[src/rtl/sort_stream_pkg.sv]
// rtl/sort_stream_pkg.sv - shared FSM encodings and counter sizing for sort_stream
package sort_stream_pkg;

  typedef enum logic [1:0] {
    ST_LOAD  = 2'd0,
    ST_SORT  = 2'd1,
    ST_DRAIN = 2'd2
  } state_e;

  // Width of a counter that must index 0..n-1; never narrower than one bit.
  function automatic int cnt_width(input int n);
    return (n <= 2) ? 1 : $clog2(n);
  endfunction

endpackage

[src/rtl/sort_cmp_swap.sv]
// rtl/sort_cmp_swap.sv - combinational compare-exchange of one adjacent pair
module sort_cmp_swap #(
  parameter int WIDTH   = 4,
  parameter bit DESCEND = 1'b0
) (
  input  logic [WIDTH-1:0] a_lo,
  input  logic [WIDTH-1:0] a_hi,
  output logic [WIDTH-1:0] y_lo,
  output logic [WIDTH-1:0] y_hi
);

  logic swap;

  // Swap only on strict inequality so equal values keep their places.
  always_comb begin
    swap = DESCEND ? (a_lo < a_hi) : (a_lo > a_hi);
    y_lo = swap ? a_hi : a_lo;
    y_hi = swap ? a_lo : a_hi;
  end

endmodule

[src/rtl/sort_stream.sv]
// rtl/sort_stream.sv - serial-in, odd-even transposition sort, serial-out
module sort_stream
  import sort_stream_pkg::*;
#(
  parameter int NUM_VALS = 8,
  parameter int WIDTH    = 4,
  parameter bit DESCEND  = 1'b0
) (
  input  logic             clk,
  input  logic             rst,
  input  logic [WIDTH-1:0] in_data,
  input  logic             in_valid,
  output logic             in_ready,
  output logic [WIDTH-1:0] out_data,
  output logic             out_valid,
  input  logic             out_ready,
  output logic             out_last,
  output logic             busy
);

  localparam int CW = cnt_width(NUM_VALS);
  localparam logic [CW-1:0] LAST = CW'(NUM_VALS - 1);

  state_e           state_q, state_d;
  // One counter serves as load index, pass number and drain index; it is
  // cleared on every state change so each state sees it start at zero.
  logic [CW-1:0]    cnt_q, cnt_d;
  logic [WIDTH-1:0] mem_q [NUM_VALS];
  logic [WIDTH-1:0] mem_d [NUM_VALS];

  // Buffer contents after an even pass (pairs 0-1, 2-3, ...) and after an
  // odd pass (pairs 1-2, 3-4, ...); elements outside any pair pass through.
  logic [WIDTH-1:0] even_v [NUM_VALS];
  logic [WIDTH-1:0] odd_v  [NUM_VALS];

  for (genvar k = 0; k < NUM_VALS / 2; k++) begin : g_even
    sort_cmp_swap #(.WIDTH(WIDTH), .DESCEND(DESCEND)) u_cmp (
      .a_lo (mem_q[2*k]),
      .a_hi (mem_q[2*k+1]),
      .y_lo (even_v[2*k]),
      .y_hi (even_v[2*k+1])
    );
  end

  if ((NUM_VALS % 2) == 1) begin : g_even_tail
    assign even_v[NUM_VALS-1] = mem_q[NUM_VALS-1];
  end

  assign odd_v[0] = mem_q[0];

  for (genvar k = 0; k < (NUM_VALS - 1) / 2; k++) begin : g_odd
    sort_cmp_swap #(.WIDTH(WIDTH), .DESCEND(DESCEND)) u_cmp (
      .a_lo (mem_q[2*k+1]),
      .a_hi (mem_q[2*k+2]),
      .y_lo (odd_v[2*k+1]),
      .y_hi (odd_v[2*k+2])
    );
  end

  if ((NUM_VALS % 2) == 0) begin : g_odd_tail
    assign odd_v[NUM_VALS-1] = mem_q[NUM_VALS-1];
  end

  // Next-state, counter, buffer and handshake outputs for LOAD/SORT/DRAIN.
  always_comb begin
    state_d   = state_q;
    cnt_d     = cnt_q;
    mem_d     = mem_q;
    in_ready  = 1'b0;
    out_valid = 1'b0;
    out_last  = 1'b0;
    out_data  = '0;
    busy      = 1'b0;

    case (state_q)
      ST_LOAD: begin
        in_ready = 1'b1;
        if (in_valid) begin
          mem_d[cnt_q] = in_data;
          if (cnt_q == LAST) begin
            state_d = ST_SORT;
            cnt_d   = '0;
          end else begin
            cnt_d = cnt_q + CW'(1);
          end
        end
      end

      ST_SORT: begin
        busy  = 1'b1;
        mem_d = cnt_q[0] ? odd_v : even_v;
        if (cnt_q == LAST) begin
          state_d = ST_DRAIN;
          cnt_d   = '0;
        end else begin
          cnt_d = cnt_q + CW'(1);
        end
      end

      ST_DRAIN: begin
        busy      = 1'b1;
        out_valid = 1'b1;
        out_data  = mem_q[cnt_q];
        out_last  = (cnt_q == LAST);
        if (out_ready) begin
          if (cnt_q == LAST) begin
            state_d = ST_LOAD;
            cnt_d   = '0;
          end else begin
            cnt_d = cnt_q + CW'(1);
          end
        end
      end

      default: begin
        state_d = ST_LOAD;
        cnt_d   = '0;
      end
    endcase
  end

  // State, counter and buffer registers; reset discards any partial batch.
  always_ff @(posedge clk or posedge rst) begin
    if (rst) begin
      state_q <= ST_LOAD;
      cnt_q   <= '0;
      for (int i = 0; i < NUM_VALS; i++) begin
        mem_q[i] <= '0;
      end
    end else begin
      state_q <= state_d;
      cnt_q   <= cnt_d;
      mem_q   <= mem_d;
    end
  end

endmodule

[config.mk]
export PLATFORM = asap7
export DESIGN_NAME = sort_stream
export DESIGN_NICKNAME = d
export VERILOG_FILES = /design/src/rtl/sort_stream_pkg.sv /design/src/rtl/sort_cmp_swap.sv /design/src/rtl/sort_stream.sv
export SDC_FILE = /design/constraint.sdc
export NUM_CORES = 1
export LEC_CHECK = 0
export ABC_AREA = 0
export BUFFER_PORTS_ARGS = -buffer_cell BUFx4_ASAP7_75t_R
export CORE_MARGIN = 3
export CORE_UTILIZATION = 55
export CORNER = TC
export CTS_CLUSTER_DIAMETER = 25
export CTS_CLUSTER_SIZE = 16
export DETAILED_ROUTE_END_ITERATION = 6
export PLACE_DENSITY = 0.83
export SLEW_MARGIN = 0
export SYNTH_ARGS = -nofsm -noshare
export SYNTH_HDL_FRONTEND = slang
export SYNTH_SLANG_ARGS = --single-unit
[constraint.sdc]
# times in ps, capacitances in fF
create_clock -name clk -period 760 [get_ports clk]
set_input_delay 76 -clock clk [delete_from_list [all_inputs] [get_ports clk]]
set_output_delay 76 -clock clk [all_outputs]
set_load 2 [all_outputs]
==> summary.md, run 1 <==
| Metric | Value |
|---|---|
| CTS tree | built |
| Seq/Total Area, Yosys | between 20 and 30% |
| Cells after synthesis | 380 |
| PwrDens | roughly 12,000 nW/um^2 |
| Reg2reg path depth | 7 |
| Slowest-stage cell, CP | DFFASRHQNx1 |
| Relative slew slack | 31.31% |
| Post_cts resized | 0 |
| DP HPWL | ~850 um |
| Final Hold Viols | 0 |
| Reg2Reg Setup Slack | between 300 and 400 ps |
| Synth Register Bits | 37 |
| Worst vdd ir | ~2.7 mV |
| Die Y | between 15 and 20 um |
| Drt pass-1 iters | 4 |
| CTS Sinks | 37 |
| Port bufs | 15 |
| Iteration-0 DRC count of the detailed router | approximately 110 |
| Ys Warns | 1 |
| Final clock skew | approximately 5.6 ps |
| H-tree lvl count | 2 |
| Share of cells above drive strength 1 | about a third |
| Critical Path RT | a little under 700 ps |
| DR vias/cell | roughly 8.0 |
| Part of the cycle the worst path needs | between 60% and 70% |
| N_diodes | 0 |
| Fin nets | roughly 420 |
| Crit end category | primary output |
| Routed wire length | approximately 1100 um |
| CP Max Fanout | 49 |
| Final setup fails | 0 |
| Post-Syn Area | approximately 48 um^2 |
| Clock insertion delay at the later pin of the skew report | around 56 ps |
| CP top delay family | buffers and inverters |
| Area Overhead vs Synth | 7.748% |
| Ranking of synthesized cells by area | DFFASRHQNx1 29%, OA21x2 9.1%, NAND2x1 8.0%, AO221x1 5.5%, AO21x1 5.1% |
| Clock Tree Root | BUFx2 |
| Worst min-delay path class | input pin to asynchronous set/reset pin |
| Peak Freq | about 2 GHz |
| CTS Hold Bufs | 0 |
| Buf/Inv on CP | 4 |
| Clk buf depth | 2 |
| Reg2reg start | cnt_q[0] |
| Overflow after GRT | 0 |
| Die width | 15.34 um |
| Non-filler cells, final | a little under 500 |
| Setup TNS | 0 ps |
| Area share of the largest cell type after synthesis | 29.23% |
| DRC | 0 |
| Initial Utilization | ~58% |
| Gr usage total | around 5.9% |
| Vias in the first global route | 3,355 |
| Maximum number of pins on one net before global-route repair | 50 |
| DR vias | approximately 3,900 |
| GPL Wtd Cong | roughly 0.57 |
| RSZ-0062 raised after global routing | no |
| Status | finished clean |
| Distinct cells, synth | 38 |
| Worst-Margin Slew | 219.8 ps |
| WS Path Type | flip-flop to primary output |
| Die area | around 240 um^2 |
| Placed insts | 474 |
| First-pass GRT wire length | between 1500 and 2000 um |
| CP Cell Sequence | BUFx3 -> AND3x1 -> INVx1 -> OA222x2 -> INVx1 -> AND2x2 -> BUFx4 |
| TritonCTS Buffers | 5 |
| Fill cell count | 449 |
| Slowest stage delay, CP | 113 ps |
| Startpoint Class | flip-flop |
| Setup bufs post-CTS | 0 |
| Tmin final | around 500 ps |
| Crit-path most repeated cell | INVx1 |
| Drt wl/cell | about 2.4 um |
| Antenna-violating nets left | 0 |
| Std cell rows | 33 |
| Top cell type by total area after synthesis | DFFASRHQNx1 |
| Crit path DAT | about 420 ps |
| Post-Syn Area per Cell | between 0.1 and 0.15 um^2 |
| FF-to-FF End | mem_q[8] |
| Max_cap viols | 0 |
| IO Pins | 16 |
| Max Transition Viols Final | 0 |
| Core area | 82.76 um^2 |
| Leak | 34.58 nW |
| Reg clk slew, reported paths | roughly 40 ps |
[per-stage QoR]
stage | power (mW) | util, % | hold slack [ps] | setup WS, ps | instance area (um^2)
2_1_floorplan | 0.5316 | - | 72.31 | 441.4 | 49.56
5_1_grt | 0.6273 | 62.47 | 59.70 | 247.2 | 51.70
3_5_place_dp | 0.5671 | 61.61 | 77.18 | 334.7 | 50.99
6_report | 0.6072 | 62.47 | 59.34 | 261.0 | 51.70
3_3_place_gp | 0.5622 | 61.61 | 77.43 | 339.2 | 50.99
4_1_cts | 0.6006 | 62.47 | 62.00 | 264.6 | 51.70
[synthesized netlist by cell type (all sizes together)]
cell,count
AND2,21
AOI211,4
OR2,6
AO22,6
AOI22,3
TIEHI,1
AND4,2
NOR2,16
BUF,25
OA21,43
AOI221,1
NAND3,3
DFFASRHQN,37
OR3,4
AO211,6
OA211,18
AO32,14
OAI22,4
OAI21,4
AO222,2
INV,43
MAJ,1
OA222,1
OR4,3
NAND2,45
AO221,18
AND3,14
AO21,32
AOI21,3
[layout by cell type (no fill, tap or decap), types with 3 or more instances in the layout]
cell / count
OAI22x1: 4
INVx2: 7
AOI211x1: 4
OAI21x1: 4
BUFx2: 5
INVx1: 36
OA21x2: 43
AO221x1: 18
AO32x1: 14
OR4x1: 3
AND2x2: 20
OR2x2: 6
DFFASRHQNx1: 37
AO21x1: 28
NOR2x1: 16
OR3x1: 4
NAND2x1: 44
AO21x2: 4
AOI22x1: 3
AO211x2: 6
OA211x2: 18
AND3x1: 13
TIEHIx1: 37
BUFx4: 15
AOI21x1: 3
AO22x1: 6
[per-layer routing]
layer  up-vias  track usage (%)  routed length, um
M1        1409                -                  -
M2        2092            13.38                390
M3         343            11.74                574
M4          12            2.347                173
M5           0           0.8749                 12
M6           0                0                  0
M7           -                0                  0
[power breakdown]
| part | internal (mW) | total [mW] | leakage [nW] | switching [mW] |
|---|---|---|---|---|
| Sequential | 0.105 | 0.174 | 6.49 | 0.0690 |
| Combinational | 0.200 | 0.398 | 27.3 | 0.198 |
| Clock | 0.0133 | 0.0346 | 0.801 | 0.0213 |
[flip-flops by register name, summed over array words and instances (netlist names)]
| register | cells |
|---|---|
| state_q | 2 |
| mem_q | 32 |
| cnt_q | 3 |
[logic make-up after synthesis]
logic type               count (synthesis)  synth area share (%)
AO/OA/AOI/OAI                          159                 39.71
flip-flops                              37                 29.23
other                                    1               0.09116
AND/OR/NAND/NOR                        114                 21.97
buffers and inverters                   68                 8.721
adder cells (fa/ha/maj)                  1                0.2735
[area by class of cell]
type | count | area, um^2 | area share [%]
clock buffer | 6 | 0.5686 | 1.100
clock inverter | 2 | 0.1458 | 0.2820
inverter | 43 | 1.983 | 3.835
multi-input combinational | 274 | 29.73 | 57.50
sequential | 37 | 14.03 | 27.13
tap | 66 | 1.925 | 3.723
tie | 37 | 1.618 | 3.130
timing repair buffer | 17 | 1.706 | 3.299
[how the worst max path moves through the flow]
stage,from,to,slack [ps],depth (start not counted)
2_1_floorplan,cnt_q[0],out_data[2],441,7
3_3_place_gp,cnt_q[0],out_data[1],339,7
3_5_place_dp,cnt_q[0],out_data[1],335,7
4_1_cts,cnt_q[0],out_data[1],265,7
5_1_grt,cnt_q[0],out_data[1],247,7
6_report,cnt_q[0],out_data[1],261,7
[tightest hold or removal path, stage by stage]
cell and delay, ps:
BUFx4 22, INVx1 7, BUFx3 51
Note: power is estimated with default switching activity, not from simulation.
==> run 2, diff against run 1 <==
clock period = 520 ps   (was 760 ps; I/O delays follow)
==> summary.md, run 2 (synthesis results as in run 1) <==
| Metric | Value |
|---|---|
| Status | finished clean |
| CP Max Fanout | 16 (-67%) |
| Setup WS post-layout | 79.92 ps (-181.1 ps) |
| Routed wire length | 1124 um (-2.2%) |
| Setup TNS | 0 ps (unchanged) |
| N_diodes | 0 (unchanged) |
| Final setup fails | 0 (unchanged) |
| GPL Wtd Cong | 0.5994 (+5.0%) |
| Buf/Inv on CP | 4 (unchanged) |
| Post_cts resized | 0 (unchanged) |
| CTS tree | built |
| Max FFs per register | 32 (unchanged) |
| Clock insertion delay at the later pin of the skew report | 55 ps (about the same) |
| RSZ-0062 raised after global routing | no |
| Design area | 52.07 um^2 (+0.71%) |
| Clock Tree Root | BUFx2 |
| Part of the cycle the worst path needs | 84.63% |
| IO Pins | 16 (unchanged) |
| Vias in the first global route | 3,377 (+0.66%) |
| CP top delay family | flip-flops |
| Crit path DAT | 388 ps (-35 ps) |
| CTS Sinks | 37 (unchanged) |
| WS Path Type | flip-flop to primary output |
| Drt pass-1 iters | 5 (+1) |
| Hold WS | 38.68 ps (-20.66 ps) |
| Biggest register | mem_q |
| Slowest-stage cell, CP | DFFASRHQNx1 |
| Die width | 15.34 um (unchanged) |
| Setup bufs post-CTS | 0 (unchanged) |
| Largest regs | mem_q: 32 flops, cnt_q: 3 flops, state_q: 2 flops |
| Most frequent cells in the layout | 44 x NAND2x1, 43 x OA21x2, 37 x DFFASRHQNx1, 37 x TIEHIx1, 36 x INVx1 |
| Fin nets | 425 (+0.47%) |
| Worst min-delay path class | input pin to asynchronous set/reset pin |
| Slowest stage delay, CP | 108 ps (-5 ps) |
| Antenna-violating nets left | 0 (unchanged) |
| DR vias/cell | 8.035 (+0.44%) |
| Pre-CTS setup slack | 150.5 ps (-184.2 ps) |
| Reg2Reg Setup Slack | 150 ps (-201 ps) |
| Tot Pwr | 893.2 uW (+47%) |
| TritonCTS Buffers | 5 (unchanged) |
| First-pass GRT wire length | 1739 um (-2.8%) |
| Die area | 235.3 um^2 (unchanged) |
| Tmin final | ~440 ps |
| Std cell rows | 33 (unchanged) |
| H-tree lvl count | 2 (unchanged) |
| Relative slew slack | 65.27% (+34 points) |
| Iteration-0 DRC count of the detailed router | 149 (+32%) |
| Final clock skew | 5.828 ps (+0.2670 ps) |
| Port bufs | 15 (unchanged) |
| Startpoint Class | flip-flop |
| DP HPWL | 831.6 um (-2.1%) |
| CP Cell Sequence | BUFx3 -> NAND2x1 -> OA211x2 -> INVx1 -> OA211x2 -> OA222x2 -> INVx1 -> AND2x2 -> BUFx4 |
| DRC | 0 (unchanged) |
| Share of cells above drive strength 1 | 33.49% (+0.32 points) |
| Gr usage total | 5.675% (-0.20 points) |
| Die Y | 15.34 um (unchanged) |
| Commonest non-fill, non-tap cell in the layout | NAND2x1 |
| Area Overhead vs Synth | 8.508% |
| Drt wl/cell | 2.322 um (-2.6%) |
| DR vias | 3,889 (+0.86%) |
| Worst vdd ir | 3.786 mV (+42%) |
| Max Transition Viols Final | 0 (unchanged) |
| Worst-Margin Slew | 111.1 ps (-108.7 ps) |
| Crit end category | primary output |
| Peak Freq | 2.272 GHz |
| Core area | 82.76 um^2 (unchanged) |
| Reg clk slew, reported paths | 37 ps (-3 ps) |
| Placed Area | 51.22 um^2 (+0.46%) |
| Leak | 35.11 nW (+1.5%) |
| CTS Hold Bufs | 0 (unchanged) |
| Max_cap viols | 0 (unchanged) |
| Initial Utilization | 57.98% (unchanged) |
| Final Hold Viols | 0 (unchanged) |
| Critical Path RT | 468 ps (-216 ps) |
| Maximum number of pins on one net before global-route repair | 48 (-4.0%) |
| PwrDens | 17,160 nW/um^2 (+46%) |
| Clk buf depth | 2 (unchanged) |
| Fill cell count | 427 (-4.9%) |
| Overflow after GRT | 0 (unchanged) |
[run 2: cell count changes in the layout (fill, tap and decap cells not counted)]
cell    before  now
BUFx2        5    6
BUFx6f       0    1
BUFx3        2    3
INVx3        2    0
BUFx10       1    2
[run 2: worst paths after layout]
check / start / endpoint / cells past startpoint
worst max-delay path: cnt_q[1] / out_data[1] / 9
worst min-delay path: rst / mem_q[2] / 3
worst max register to register: state_q[0] / mem_q[8] / 7
worst min register to register: mem_q[29] / mem_q[29] / 2
max in group asynchronous: rst / mem_q[23] / 3
min in group clk: in_data[1] / mem_q[29] / 3
[run 2: tightest hold or removal path, delay by kind of cell]
kind	cells	cell delay, ps
buf+inv	3	80
[run 2: area by class of cell]
type                    count  area, um^2  share of cell area [%]
clock buffers               8      0.8456                   1.624
inverters                  43       1.983                   3.808
multi-input cells         274       29.73                   57.10
flip-flops and latches     37       14.03                   26.94
well taps                  66       1.925                   3.696
tie cells                  37       1.618                   3.108
repair buffers             19       1.939                   3.724
[run 2: layer usage]
layer / global-route usage (%) / wire [um]
M2: 12.91 / 363
M4: 2.145 / 188
M6: 0 / 0
M7: 0 / 0
M5: 0.7205 / 12
M3: 11.56 / 560
[run 2: metrics by stage]
stage	instances	util, %
final	484	62.91
after floorplan	416	-
after global routing	484	62.91
after global placement	476	61.89
after detailed placement	476	61.89
after CTS	484	62.91
[run 2: power breakdown]
group	switching (mW)	internal [mW]	total, mW
clock network	0.0285	0.0277	0.0562
logic	0.301	0.294	0.595
registers	0.0884	0.154	0.242
total	0.417	0.476	0.893
